===== src/rtl/hamming_pkg.sv =====
// Shared Hamming(7,4) constants, result payload and syndrome helper.
package hamming_pkg;

    localparam int unsigned CW_LEN = 7;
    localparam int unsigned DATA_W = 4;
    localparam int unsigned SYN_W  = 3;

    localparam int unsigned PAR_POS  [SYN_W]  = '{1, 2, 4};
    localparam int unsigned DATA_POS [DATA_W] = '{3, 5, 6, 7};

    typedef struct packed {
        logic [DATA_W-1:0] data;
        logic [SYN_W-1:0]  syndrome;
        logic              err;
    } hamming_result_t;

    // Syndrome bit b covers every position whose index has parity position b's bit set.
    function automatic logic [SYN_W-1:0] hamming_syndrome(logic [CW_LEN:1] cw);
        logic [SYN_W-1:0] s;
        s = '0;
        for (int unsigned b = 0; b < SYN_W; b++) begin
            for (int unsigned i = 1; i <= CW_LEN; i++) begin
                if ((i & PAR_POS[b]) != 0) begin
                    s[b] = s[b] ^ cw[i];
                end
            end
        end
        return s;
    endfunction

endpackage


===== src/rtl/hamming74_correct.sv =====
// Combinational Hamming(7,4) single-error corrector: codeword in, syndrome and data out.
module hamming74_correct
    import hamming_pkg::*;
(
    input  logic [CW_LEN:1]   cw,
    output logic [SYN_W-1:0]  syndrome_c,
    output logic [DATA_W-1:0] data_c
);

    logic [CW_LEN:1] fixed;

    always_comb begin
        syndrome_c = hamming_syndrome(cw);
        fixed      = cw;
        data_c     = '0;
        if (syndrome_c != '0) begin
            fixed[syndrome_c] = ~fixed[syndrome_c];
        end
        // MSB of the data word is the lowest data position (c3).
        for (int unsigned i = 0; i < DATA_W; i++) begin
            data_c[DATA_W-1-i] = fixed[DATA_POS[i]];
        end
    end

endmodule


===== src/rtl/hamming74_decode_s.sv =====
// Serial Hamming(7,4) receiver: assembles 7-bit frames from a strobed bit stream,
// corrects single-bit errors and reports status, with a mid-frame idle timeout.
module hamming74_decode_s
    import hamming_pkg::*;
#(
    parameter int unsigned IDLE_TO = 16,
    parameter int unsigned CNT_W   = 8
) (
    input  logic              clk,
    input  logic              rst_n,
    input  logic              d_in,
    input  logic              strobe_in,
    output logic [DATA_W-1:0] data_out,
    output logic [SYN_W-1:0]  syndrome,
    output logic              err_flag,
    output logic              valid_out,
    output logic              frame_drop,
    output logic [CNT_W-1:0]  err_count
);

    localparam int unsigned IDLE_W = $clog2(IDLE_TO + 1);
    localparam int unsigned BCNT_W = 3;

    typedef enum logic {S_IDLE, S_RECV} state_t;

    state_t            state_q, state_d;
    logic [BCNT_W-1:0] bit_cnt_q, bit_cnt_d;
    logic [CW_LEN:1]   shift_q, shift_d;
    logic [CW_LEN:1]   hold_q, hold_d;
    logic              pend_q, pend_d;
    logic [IDLE_W-1:0] idle_q, idle_d;
    hamming_result_t   res_q, res_d;
    logic              valid_q, valid_d;
    logic              drop_q, drop_d;
    logic [CNT_W-1:0]  err_cnt_q, err_cnt_d;

    logic              last_bit_c;
    logic              timeout_c;
    logic [SYN_W-1:0]  hold_syn_c;
    logic [DATA_W-1:0] hold_data_c;

    assign last_bit_c = strobe_in && (bit_cnt_q == BCNT_W'(CW_LEN - 1));
    // An accepted bit always wins over a timeout on the same cycle.
    assign timeout_c  = (state_q == S_RECV) && !strobe_in &&
                        (idle_q == IDLE_W'(IDLE_TO - 1));

    hamming74_correct u_correct (
        .cw         (hold_q),
        .syndrome_c (hold_syn_c),
        .data_c     (hold_data_c)
    );

    always_ff @(posedge clk or negedge rst_n) begin
        if (!rst_n) begin
            state_q <= S_IDLE;
        end else begin
            state_q <= state_d;
        end
    end

    always_comb begin
        state_d = state_q;
        unique case (state_q)
            S_IDLE: if (strobe_in) state_d = S_RECV;
            S_RECV: if (last_bit_c || timeout_c) state_d = S_IDLE;
            default: state_d = S_IDLE;
        endcase
    end

    always_comb begin
        bit_cnt_d = bit_cnt_q;
        shift_d   = shift_q;
        hold_d    = hold_q;
        pend_d    = 1'b0;
        idle_d    = idle_q;
        res_d     = res_q;
        valid_d   = pend_q;
        drop_d    = 1'b0;
        err_cnt_d = err_cnt_q;

        if (strobe_in) begin
            idle_d = '0;
            if (last_bit_c) begin
                hold_d    = {d_in, shift_q[CW_LEN-1:1]};
                shift_d   = '0;
                bit_cnt_d = '0;
                pend_d    = 1'b1;
            end else begin
                shift_d[BCNT_W'(bit_cnt_q + BCNT_W'(1))] = d_in;
                bit_cnt_d = BCNT_W'(bit_cnt_q + BCNT_W'(1));
            end
        end else if (state_q == S_RECV) begin
            if (timeout_c) begin
                idle_d    = '0;
                shift_d   = '0;
                bit_cnt_d = '0;
                drop_d    = 1'b1;
            end else begin
                idle_d = IDLE_W'(idle_q + IDLE_W'(1));
            end
        end else begin
            idle_d = '0;
        end

        // Frame completed last cycle: publish the corrected result.
        if (pend_q) begin
            res_d.data     = hold_data_c;
            res_d.syndrome = hold_syn_c;
            res_d.err      = (hold_syn_c != '0);
            if ((hold_syn_c != '0) && (err_cnt_q != '1)) begin
                err_cnt_d = CNT_W'(err_cnt_q + CNT_W'(1));
            end
        end
    end

    always_ff @(posedge clk or negedge rst_n) begin
        if (!rst_n) begin
            bit_cnt_q <= '0;
            shift_q   <= '0;
            hold_q    <= '0;
            pend_q    <= 1'b0;
            idle_q    <= '0;
            res_q     <= '0;
            valid_q   <= 1'b0;
            drop_q    <= 1'b0;
            err_cnt_q <= '0;
        end else begin
            bit_cnt_q <= bit_cnt_d;
            shift_q   <= shift_d;
            hold_q    <= hold_d;
            pend_q    <= pend_d;
            idle_q    <= idle_d;
            res_q     <= res_d;
            valid_q   <= valid_d;
            drop_q    <= drop_d;
            err_cnt_q <= err_cnt_d;
        end
    end

    assign data_out   = res_q.data;
    assign syndrome   = res_q.syndrome;
    assign err_flag   = res_q.err;
    assign valid_out  = valid_q;
    assign frame_drop = drop_q;
    assign err_count  = err_cnt_q;

endmodule


===== config.mk =====
export PLATFORM = asap7
export DESIGN_NAME = hamming74_decode_s
export DESIGN_NICKNAME = d
export VERILOG_FILES = /design/src/rtl/hamming_pkg.sv /design/src/rtl/hamming74_correct.sv /design/src/rtl/hamming74_decode_s.sv
export SDC_FILE = /design/constraint.sdc
export NUM_CORES = 1
export LEC_CHECK = 0
export ABC_AREA = 0
export BUFFER_PORTS_ARGS = -buffer_cell BUFx2_ASAP7_75t_R
export CORE_UTILIZATION = 55
export CORNER = TC
export DETAILED_ROUTE_END_ITERATION = 12
export GPL_ROUTABILITY_DRIVEN = 0
export GPL_TIMING_DRIVEN = 0
export PLACE_DENSITY = 0.72
export SLEW_MARGIN = 20
export SYNTH_ARGS = -nofsm -noshare
export SYNTH_HDL_FRONTEND = slang
export SYNTH_SLANG_ARGS = --single-unit
export TNS_END_PERCENT = 20

===== constraint.sdc =====
# times in ps, capacitances in fF
create_clock -name clk -period 620 [get_ports clk]
set_clock_uncertainty 20 [all_clocks]
set_input_delay 124 -clock clk [delete_from_list [all_inputs] [get_ports clk]]
set_output_delay 124 -clock clk [all_outputs]
set_load 10 [all_outputs]

==> summary.txt, run 1 <==
CTS
  – Clock transition at path regs: 36 ps
  – CTS tree: done
  – Setup Fix Bufs, Post-CTS: 0
  – Deepest clock path buffer count: 2
  – CTS Sinks: between 40 and 50
  – CTS H-tree depth: 2
  – Clock root buffer master: BUFx2
  – Skew-Pair Late Insertion Delay: between 50 and 60 ps
  – Hold Buf Count CTS: 0
  – Post-CTS sizing: 0
  – Cts bufs inserted: 5

Critical path
  – Setup Crit Path Kind: flop to flop
  – CP peak stage delay: just under 90 ps
  – CP endpoint kind: flop
  – Worst Path Arrival: about 370 ps
  – FF-to-FF path depth: 6
  – Reg-to-reg startpoint: hold_q[3]
  – Slowest stage cell on the critical path: DFFASRHQNx1
  – Required time worst endpoint: about 640 ps
  – CP Launch Point: hold_q[3]
  – Worst-path cell chain: XOR2x2, XOR2x2, AND3x2, OR4x2, OR4x2, NAND2x2
  – Setup crit start kind: flop
  – Critical Path Fanout Max: 6

Global route
  – Vias in the first global route: 1882
  – Largest net degree at the start of global routing: 42
  – GRT Resource Usage Total: 0.06874
  – Grt ovf: 0
  – First-pass GRT wire length: a little over 800 µm

Power
  – Power per cell area: ~11000 nW/µm²
  – VDD IR max: about 2700 µV
  – Static leakage: 23.90 nW
  – Pwr Total: about 430 µW

Final layout
  – Layout area overhead: 16.89%
  – Fin nets: roughly 290
  – Share of cells above drive strength 1: 0.2772
  – Design area: 37.43 µm²
  – # diodes: 0

Synthesis
  – XOR/XNOR Fraction of Synth Area: 0.1025
  – Post-Syn Area: around 32 µm²
  – Largest family of logic cells by synthesized area: simple AND/OR/NAND/NOR gates
  – Total number of yosys warnings: 1
  – Adder-cell share of the synthesized area: 0
  – Seq cells post-synth: 41
  – Register area share after synthesis: 0.4854
  – Compound-gate portion of the synthesized area: 0.1475
  – Synth cell types: 27
  – Syn Area/Cell: between 0.1 and 0.15 µm²
  – Synthesized netlist cell count: between 200 and 250
  – Post-synthesis simple-gate area fraction: 0.1885

Die
  – Core area: 55.11 µm²
  – Die Y: between 9 and 10 µm
  – Starting Density: 0.5810
  – Die area: 92.72 µm²
  – # IOs: 22
  – Die width: just under 10 µm
  – Row count: 27

Drt
  – Via Count: between 1500 and 2000
  – Routed WL: between 400 and 500 µm
  – WL/cell: roughly 1.4 µm
  – Via/cell ratio: just under 6
  – Starting DRT DRC Count: 44
  – First-pass DRT Iterations: 3
  – Antenna-violating nets left: 0
  – Number of remaining DRC errors: 0

Timing
  – Post-layout min period: around 360 ps
  – Setup ws final: ~260 ps
  – Final setup viols: 0
  – Setup tns final: 0 ps
  – Worst relative slew slack: 0.4551
  – Slew @ Worst Pin: between 150 and 200 ps
  – Fmax achieved: 2791 MHz
  – Final Max Slew Viols: 0
  – Final Hold Vio Count: 0
  – RSZ-0062 raised after global routing: false
  – Period utilisation layout: 0.5780

Hold path
  – Hold-critical path depth: 1
  – Hold_sp: shift_q[3]
  – Min-Delay Path Class: flop to flop

Status
  – Status: finished, final reports clean

Place
  – Number of port buffers: 20
  – Post-DP Area: about 37 µm²
  – Post-DP HPWL: between 300 and 400 µm
  – Pre-CTS WS: approximately 260 ps

Run
  – Number of max-cap violations: 0
[critical path, delay by kind of cell, from the launching register on]
| kind | cells | cell delay [ps] |
|---|---|---|
| DFF | 1 | 88 |
| xor gates and xnor gates | 2 | 90 |
| and+or+nand+nor | 4 | 140 |
[layer usage]
metal  up-vias  track usage  wire (µm)
M1         794            -          -
M2        1085       0.1419        162
M3          92       0.1488        245
M4          16      0.02537         40
M5           0      0.01892         11
M6           0            0          0
M7           -            0          0
[final cells by class]
cell class	instances	area [µm²]
fill	323	17.69
tap	54	1.575
multi-input combinational	131	14.04
tie	41	1.793
inverter	37	1.618
clock inverter	1	0.08748
buffer	8	0.7727
timing repair buffer	20	1.458
clock buffer	6	0.5395
sequential	41	15.54
[flip-flops by register name, summed over array words and instances, names as in the netlist]
register    count
hold_q          7
pend_q          1
err_flag        1
valid_out       1
syndrome        3
idle_q          5
data_out        4
err_count       8
shift_q         6
bit_cnt_q       3
frame_drop      1
state_q         1
[cell usage in the layout, fill, tap and decap left out, types with 2 or more instances in the layout]
master / instances
AO22x1: 5
AND4x1: 2
AO32x1: 5
OA21x2: 11
INVx1: 37
NOR2x1: 6
AOI21x1: 6
TIEHIx1: 41
OAI21x1: 3
AND2x2: 9
DFFASRHQNx1: 41
NAND2x1: 11
AO21x1: 15
OR4x2: 3
AND3x1: 11
XNOR2x2: 8
XOR2x2: 7
OR3x1: 14
BUFx2: 30
XNOR2x1: 5
BUFx6f: 2
OR2x2: 3
OR4x1: 4
[cells by family (layout without fill, tap and decap cells)]
kind of cell,Yosys count,after routing
xor gates and xnor gates,20,20
DFF,41,41
other,1,41
AOI/OAI and AO/OA,45,45
and+or+nand+nor,66,66
buffers and inverters,45,72
[worst paths after layout]
path / slack, ps / end
max: 262 / err_count[7]
max in group asynchronous: 466 / err_count[1]
min: 38 / hold_q[3]
min reg2reg: 38 / hold_q[3]
min in group asynchronous: 76 / bit_cnt_q[2]
max reg2reg: 262 / err_count[7]
[synthesized netlist by cell type]
cell         count  area share
AND2x2           9       0.025
AND3x1          11       0.030
AND3x2           1      0.0032
AND4x1           2      0.0064
AO21x1          15       0.041
AO22x1           5       0.020
AO32x1           5       0.018
AOI21x1          6       0.022
BUFx2            5       0.011
BUFx4f           1      0.0036
BUFx6f           2      0.0091
DFFASRHQNx1     41        0.49
INVx1           37       0.051
NAND2x1         11       0.030
NAND2x2          1      0.0046
NOR2x1           6       0.016
OA21x2          11       0.035
OAI21x1          3       0.011
OR2x2            3      0.0082
OR3x1           14       0.038
OR3x2            1      0.0032
OR4x1            4       0.013
OR4x2            3       0.011
TIEHIx1          1      0.0014
XNOR2x1          5       0.027
XNOR2x2          8       0.040
XOR2x2           7       0.035
[report_power, final]
part / switching, mW / internal (mW) / total (mW)
sequential: 0.0219 / 0.0984 / 0.120
combinational: 0.141 / 0.126 / 0.267
clock: 0.0250 / 0.0145 / 0.0395
total: 0.188 / 0.239 / 0.427
[stage by stage]
step	util	hold WS, ps	std cells
2_1_floorplan	-	38.17	258
3_5_place_dp	0.6677	40.54	332
5_1_grt	0.6791	40.91	339
3_3_place_gp	0.6677	40.13	332
4_1_cts	0.6791	38.36	339
6_report	0.6791	38.18	339
Power figures use the tool's default switching activity.
==> run 2, diff against run 1 <==
clock period = 337 ps   (was 620 ps; I/O delays follow)
==> run 2 against run 1 <==
  * The flow now finishes with violations (negative setup slack)
  * Count of clock-buffer cells in the layout unchanged
  * Hold slack got worse by 23 ps
  * Core utilization increased by 3.4 points
  * Die area unchanged
  * Cell count increased by 5.9%
  * Clock power increased by 86%
  * Highest routed layer unchanged
  * Critical endpoint unchanged
  * Combinational power increased by 120%
  * Sequential power increased by 81%
  * Via count increased by 6.2%
  * First-iteration DRC count decreased by 20%
  * Sequential share of layout area decreased by 2.0 points
==> summary.txt, run 2 (synthesis results as in run 1) <==
Run
  – Number of max-cap violations: 0 (unchanged)

Final layout
  – Share of cells above drive strength 1: 0.3246 (+0.04740)
  – Layout area overhead: 22.77%
  – Core Util, Final: 0.7132 (+0.03413)
  – Max reg flops: 8 (unchanged)
  – Leading cell types in the layout, fill and taps excluded: DFFASRHQNx1 (41), TIEHIx1 (41), INVx1 (37)
  – Fin nets: 309 (+6.9%)
  – # diodes: 0 (unchanged)
  – # fillers: 309 (-4.3%)

Critical path
  – Setup Crit Path Kind: flop to flop
  – Kind of cell adding the most delay to the critical path: simple AND/OR/NAND/NOR gates
  – Critical Path Fanout Max: 4 (-2)
  – CP bufs+invs: 1 (+1)
  – R2R Setup Slk: -4 ps (-265 ps)
  – CP peak stage delay: 67 ps (-21 ps)
  – CP endpoint kind: flop
  – Required time worst endpoint: 353 ps (-282 ps)
  – Worst-path cell chain: BUFx6f, XOR2x2, XOR2x2, AND3x4, OR4x2, OR4x2, NAND2x2
  – Slowest stage cell on the critical path: DFFASRHQNx1
  – Setup crit start kind: flop
  – Worst Path Arrival: 357 ps (-17 ps)

Power
  – Static leakage: 26.41 nW (+10%)
  – Pwr Total: 882.2 µW (+110%)
  – Power per cell area: 22440 nW/µm² (+97%)
  – VDD IR max: 5833 µV (+120%)

Status
  – Violated checks: negative setup slack
  – Status: finished, violations left

Drt
  – Antenna-violating nets left: 0 (unchanged)
  – Routed WL: 492 µm (+7.0%)
  – Via/cell ratio: 5.880 (+0.32%)
  – Number of remaining DRC errors: 0 (unchanged)
  – Via Count: 2111 (+6.2%)
  – First-pass DRT Iterations: 4 (+1)
  – WL/cell: 1.370 µm (+1.0%)
  – Starting DRT DRC Count: 35 (-20%)

CTS
  – Cts bufs inserted: 5 (unchanged)
  – Clock root buffer master: BUFx2
  – Skew-Pair Late Insertion Delay: 55 ps (about the same)
  – CTS H-tree depth: 2 (unchanged)
  – Deepest clock path buffer count: 2 (unchanged)
  – CTS Sinks: 41 (unchanged)
  – Clock transition at path regs: 39 ps (+3 ps)
  – CTS tree: done

Die
  – Die area: 92.72 µm² (unchanged)
  – Row count: 27 (unchanged)
  – Starting Density: 0.5810 (unchanged)
  – Core area: 55.11 µm² (unchanged)
  – Die width: 9.629 µm (unchanged)
  – Die Y: 9.629 µm (unchanged)
  – # IOs: 22 (unchanged)

Timing
  – Final Max Slew Viols: 0 (unchanged)
  – Slew @ Worst Pin: 176.6 ps (+2.246 ps)
  – Final setup viols: 1 (+1)
  – Hold slack: 14.82 ps (-23.36 ps)
  – Fmax achieved: 2935 MHz (+5.2%)
  – Period utilisation layout: 1.011 (+0.4331)
  – Worst relative slew slack: 0.4481 (-0.007018)
  – RSZ-0062 raised after global routing: true
  – Setup ws final: -3.748 ps (-265.4 ps)
  – Post-layout min period: 340.7 ps (-17.60 ps)
  – Final Hold Vio Count: 0 (unchanged)

Place
  – Number of port buffers: 20 (unchanged)
  – Post-DP HPWL: 332.8 µm (-3.0%)

Global route
  – First-pass GRT wire length: 849 µm (+5.2%)
  – Largest net degree at the start of global routing: 42 (unchanged)
  – GRT Resource Usage Total: 0.07264 (+0.003902)
  – Grt ovf: 0 (unchanged)
  – Vias in the first global route: 1961 (+4.2%)

Hold path
  – Min-Delay Path Class: input port to flop
-- run 2: cell count changes in the layout (fill, tap and decap cells not counted), sizes merged --
cell / change
BUF: +20
-- run 2: path summary, 6_finish.rpt --
check,startpoint,endpoint,cells past startpoint
max,hold_q[6],err_count[7],7
min,d_in,hold_q[7],2
max reg2reg,hold_q[6],err_count[7],7
min reg2reg,err_count[7],err_count[7],1
max in group asynchronous,rst_n,err_count[6],1
min in group asynchronous,rst_n,shift_q[5],1
-- run 2: layout make-up --
cell class	count	area [µm²]	area share
inverter	37	1.618	0.04117
sequential	41	15.54	0.3954
clock buffer	6	0.5395	0.01372
buffer	8	0.8019	0.02040
tap	54	1.575	0.04006
clock inverter	1	0.08748	0.002226
timing repair buffer	40	3.208	0.08160
tie	41	1.793	0.04562
multi-input combinational	131	14.14	0.3598
-- run 2: metal layers --
layer  vias to the layer above  wire (µm)  track usage  share of wire
M1                         838          -            -              -
M5                           0         12      0.02365          0.024
M3                          99        259       0.1548           0.53
M4                          18         39      0.02401          0.079
M6                           0          0            0              0
M2                        1156        181       0.1520           0.37
M7                           -          0            0              0
-- run 2: stage by stage --
step	worst slack, ps	instance area [µm²]	TNS (ps)	instances
CTS	0.5322	38.96	0	355
finish	-3.748	39.31	-3.748	359
detailed placement	-14.89	36.80	-18.19	332
floorplan	0.2221	33.77	0	258
global route	-5.967	39.31	-5.967	359
global placement	-13.01	36.80	-14.53	332
-- run 2: power breakdown --
part / total (mW) / internal [mW] / switching, mW
Sequential: 0.217 / 0.181 / 0.0357
Combinational: 0.592 / 0.302 / 0.290
Clock: 0.0735 / 0.0266 / 0.0470
-- run 2: what timing repair did --
action                                 in CTS  in global routing
setup buffers                              16                  4
endpoints found under the hold margin       0                  0
resized for setup                           2                  0
pin swaps                                   8                  7
hold buffers                                0                  0
setup endpoints to repair                   3                  2
==> run 3, diff against run 2 <==
CORE_MARGIN = 0.5   (was unset)
==> run 3 against run 2 <==
  * Largest power group unchanged
  * Global-route usage is 0.84 points higher
  * Highest routed layer unchanged
  * The flow now finishes without violations
  * Via count is 3.6% lower
  * Final area is 1.4% lower
  * Cell count is 1.4% lower
  * Sequential power hardly changed
  * Critical path type unchanged
==> summary.txt, run 3 (synthesis results as in run 1) <==
Status
  – Status: finished, final reports clean

Drt
  – Routed WL: 456 µm (-7.3%)
  – WL M4: 28 µm (-28%)
  – Antenna-violating nets left: 0 (unchanged)
  – First-pass DRT Iterations: 3 (-1)
  – Via Count: 2036 (-3.6%)
  – Number of remaining DRC errors: 0 (unchanged)
  – Starting DRT DRC Count: 22 (-37%)
  – Via/cell ratio: 5.751 (-2.2%)
  – Wire length on M2: 171 µm (-5.5%)
  – WL/cell: 1.288 µm (-6.0%)
  – M3 Wirelength: 245 µm (-5.4%)

Critical path
  – Slowest stage cell on the critical path: DFFASRHQNx1
  – Setup crit start kind: flop
  – Kind of cell adding the most delay to the critical path: simple AND/OR/NAND/NOR gates
  – Critical Path Fanout Max: 4 (unchanged)
  – R2R Setup Slk: 3 ps (+7 ps)
  – Setup Crit Path Kind: flop to flop
  – CP bufs+invs: 0 (-1)
  – Worst-path cell chain: XOR2x2, XOR2x2, AND3x4, OR4x2, OR4x2, NAND2x2
  – Worst Path Arrival: 349 ps (-8 ps)
  – Required time worst endpoint: 352 ps (about the same)
  – CP peak stage delay: 80 ps (+13 ps)
  – CP endpoint kind: flop

CTS
  – Clock transition at path regs: 38 ps (about the same)
  – CTS H-tree depth: 2 (unchanged)
  – Clock root buffer master: BUFx2
  – CTS tree: done
  – CTS Sinks: 41 (unchanged)
  – Deepest clock path buffer count: 2 (unchanged)
  – Cts bufs inserted: 5 (unchanged)
  – Skew-Pair Late Insertion Delay: 54 ps (about the same)

Power
  – Combinational cell fraction of total power: 0.658 (-0.013)
  – Static leakage: 25.66 nW (-2.9%)
  – Power per cell area: 22020 nW/µm² (-1.9%)
  – Reg power frac: 0.257 (+0.011)
  – Sw Share: 0.4242 (+0.001712)
  – Clock Power Share: 0.085 (+0.002)
  – VDD IR max: 6867 µV (+18%)
  – Internal power: 491.5 µW (-3.5%)
  – P_sw: 362.0 µW (-2.9%)

Global route
  – GRT Resource Usage Total: 0.08106 (+0.008415)
  – Largest net degree at the start of global routing: 42 (unchanged)
  – Busiest grt layer: M2
  – First-pass GRT wire length: 792 µm (-6.7%)
  – GRT M3 Usage: 0.1670 (+0.01223)
  – Grt ovf: 0 (unchanged)
  – Vias in the first global route: 1853 (-5.5%)
  – GR Layer Usage M2: 0.1799 (+0.02784)
  – M4 Use GR: 0.02949 (+0.005478)

Die
  – Die area: 74.46 µm² (-20%)
  – # IOs: 22 (unchanged)
  – Row count: 28 (+3.7%)
  – Core area: 57.15 µm² (+3.7%)
  – Starting Density: 0.5602 (-0.02076)
  – Die Y: 8.629 µm (-10%)
  – Die width: 8.629 µm (-10%)

Timing
  – RSZ-0062 raised after global routing: true
  – Post-layout min period: 334.0 ps (-6.752 ps)
  – Slew @ Worst Pin: 178.6 ps (+1.966 ps)
  – Final setup viols: 0 (-1)
  – Worst relative slew slack: 0.4419 (-0.006143)
  – Final Hold Vio Count: 0 (unchanged)
  – Fmax achieved: 2994 MHz (+2.0%)
  – Setup tns final: 0 ps (+3.748 ps)
  – Final Max Slew Viols: 0 (unchanged)
  – Period utilisation layout: 0.9911 (-0.02003)

Final layout
  – Layout area overhead: 21.04%
  – Leading cell types in the layout, fill and taps excluded: DFFASRHQNx1 (41), TIEHIx1 (41), INVx1 (37)
  – Cell Count, Final, Fillers Out: 354 (-1.4%)
  – # diodes: 0 (unchanged)
  – Share of cells above drive strength 1: 0.3087 (-0.01587)
  – Fin nets: 302 (-2.3%)
  – Max reg flops: 8 (unchanged)

Place
  – Post-DP HPWL: 315.2 µm (-5.3%)
  – # placed instances: 334 (+0.60%)
  – Number of port buffers: 20 (unchanged)

Run
  – Number of max-cap violations: 0 (unchanged)

Hold path
  – Min-Delay Path Class: input port to flop
run 3: cell type report:
class	count	area (µm²)
Fill cell	305	18.40
Sequential cell	41	15.54
Multi-Input combinational cell	131	14.14
Timing Repair Buffer	33	2.595
Tie cell	41	1.793
Tap cell	56	1.633
Inverter	37	1.618
Buffer	8	0.8019
Clock buffer	6	0.5395
Clock inverter	1	0.08748
run 3: power groups by stage:
stage	registers (mW)	logic (mW)	clock network (mW)
detailed placement	0.225	0.490	0
floorplan	0.221	0.441	0
global route	0.223	0.582	0.0775
finish	0.219	0.561	0.0728
CTS	0.220	0.557	0.0747
global placement	0.225	0.488	0
run 3: per-layer routing:
metal	up-vias	share of wire
M1	822	-
M5	0	0.022
M2	1124	0.38
M6	0	0
M4	15	0.061
M3	75	0.54
M7	-	0
run 3: path summary, 6_finish.rpt:
check | to | start | cells past startpoint
max in group asynchronous | bit_cnt_q[2] | rst_n | 1
hold / removal | hold_q[7] | d_in | 2
min in group asynchronous | err_count[3] | rst_n | 1
setup / recovery | err_count[7] | hold_q[3] | 6
hold reg to reg | hold_q[3] | shift_q[3] | 1
setup reg to reg | err_count[7] | hold_q[3] | 6
run 3: through the flow:
stage | power [mW] | hold slack, ps | area [µm²] | setup slack (ps) | util
global placement | 0.7124 | 40.51 | 36.86 | -13.87 | 0.6449
finish | 0.8535 | 15.95 | 38.75 | 3.004 | 0.6781
CTS | 0.8517 | 14.04 | 38.67 | 0.1648 | 0.6765
floorplan | 0.6612 | 26.24 | 33.77 | 0.2221 | -
detailed placement | 0.7154 | 40.54 | 36.86 | -14.21 | 0.6449
global route | 0.8823 | 11.55 | 38.75 | -4.019 | 0.6781
run 3: timing repair:
action / in CTS / in global routing
setup endpoints to repair: 3 / 3
pin swaps: 6 / 5
hold endpoints to repair: 0 / 0
gates cloned: 0 / 0
resized for setup: 2 / 0
setup buffers: 12 / 1
hold buffers: 0 / 0
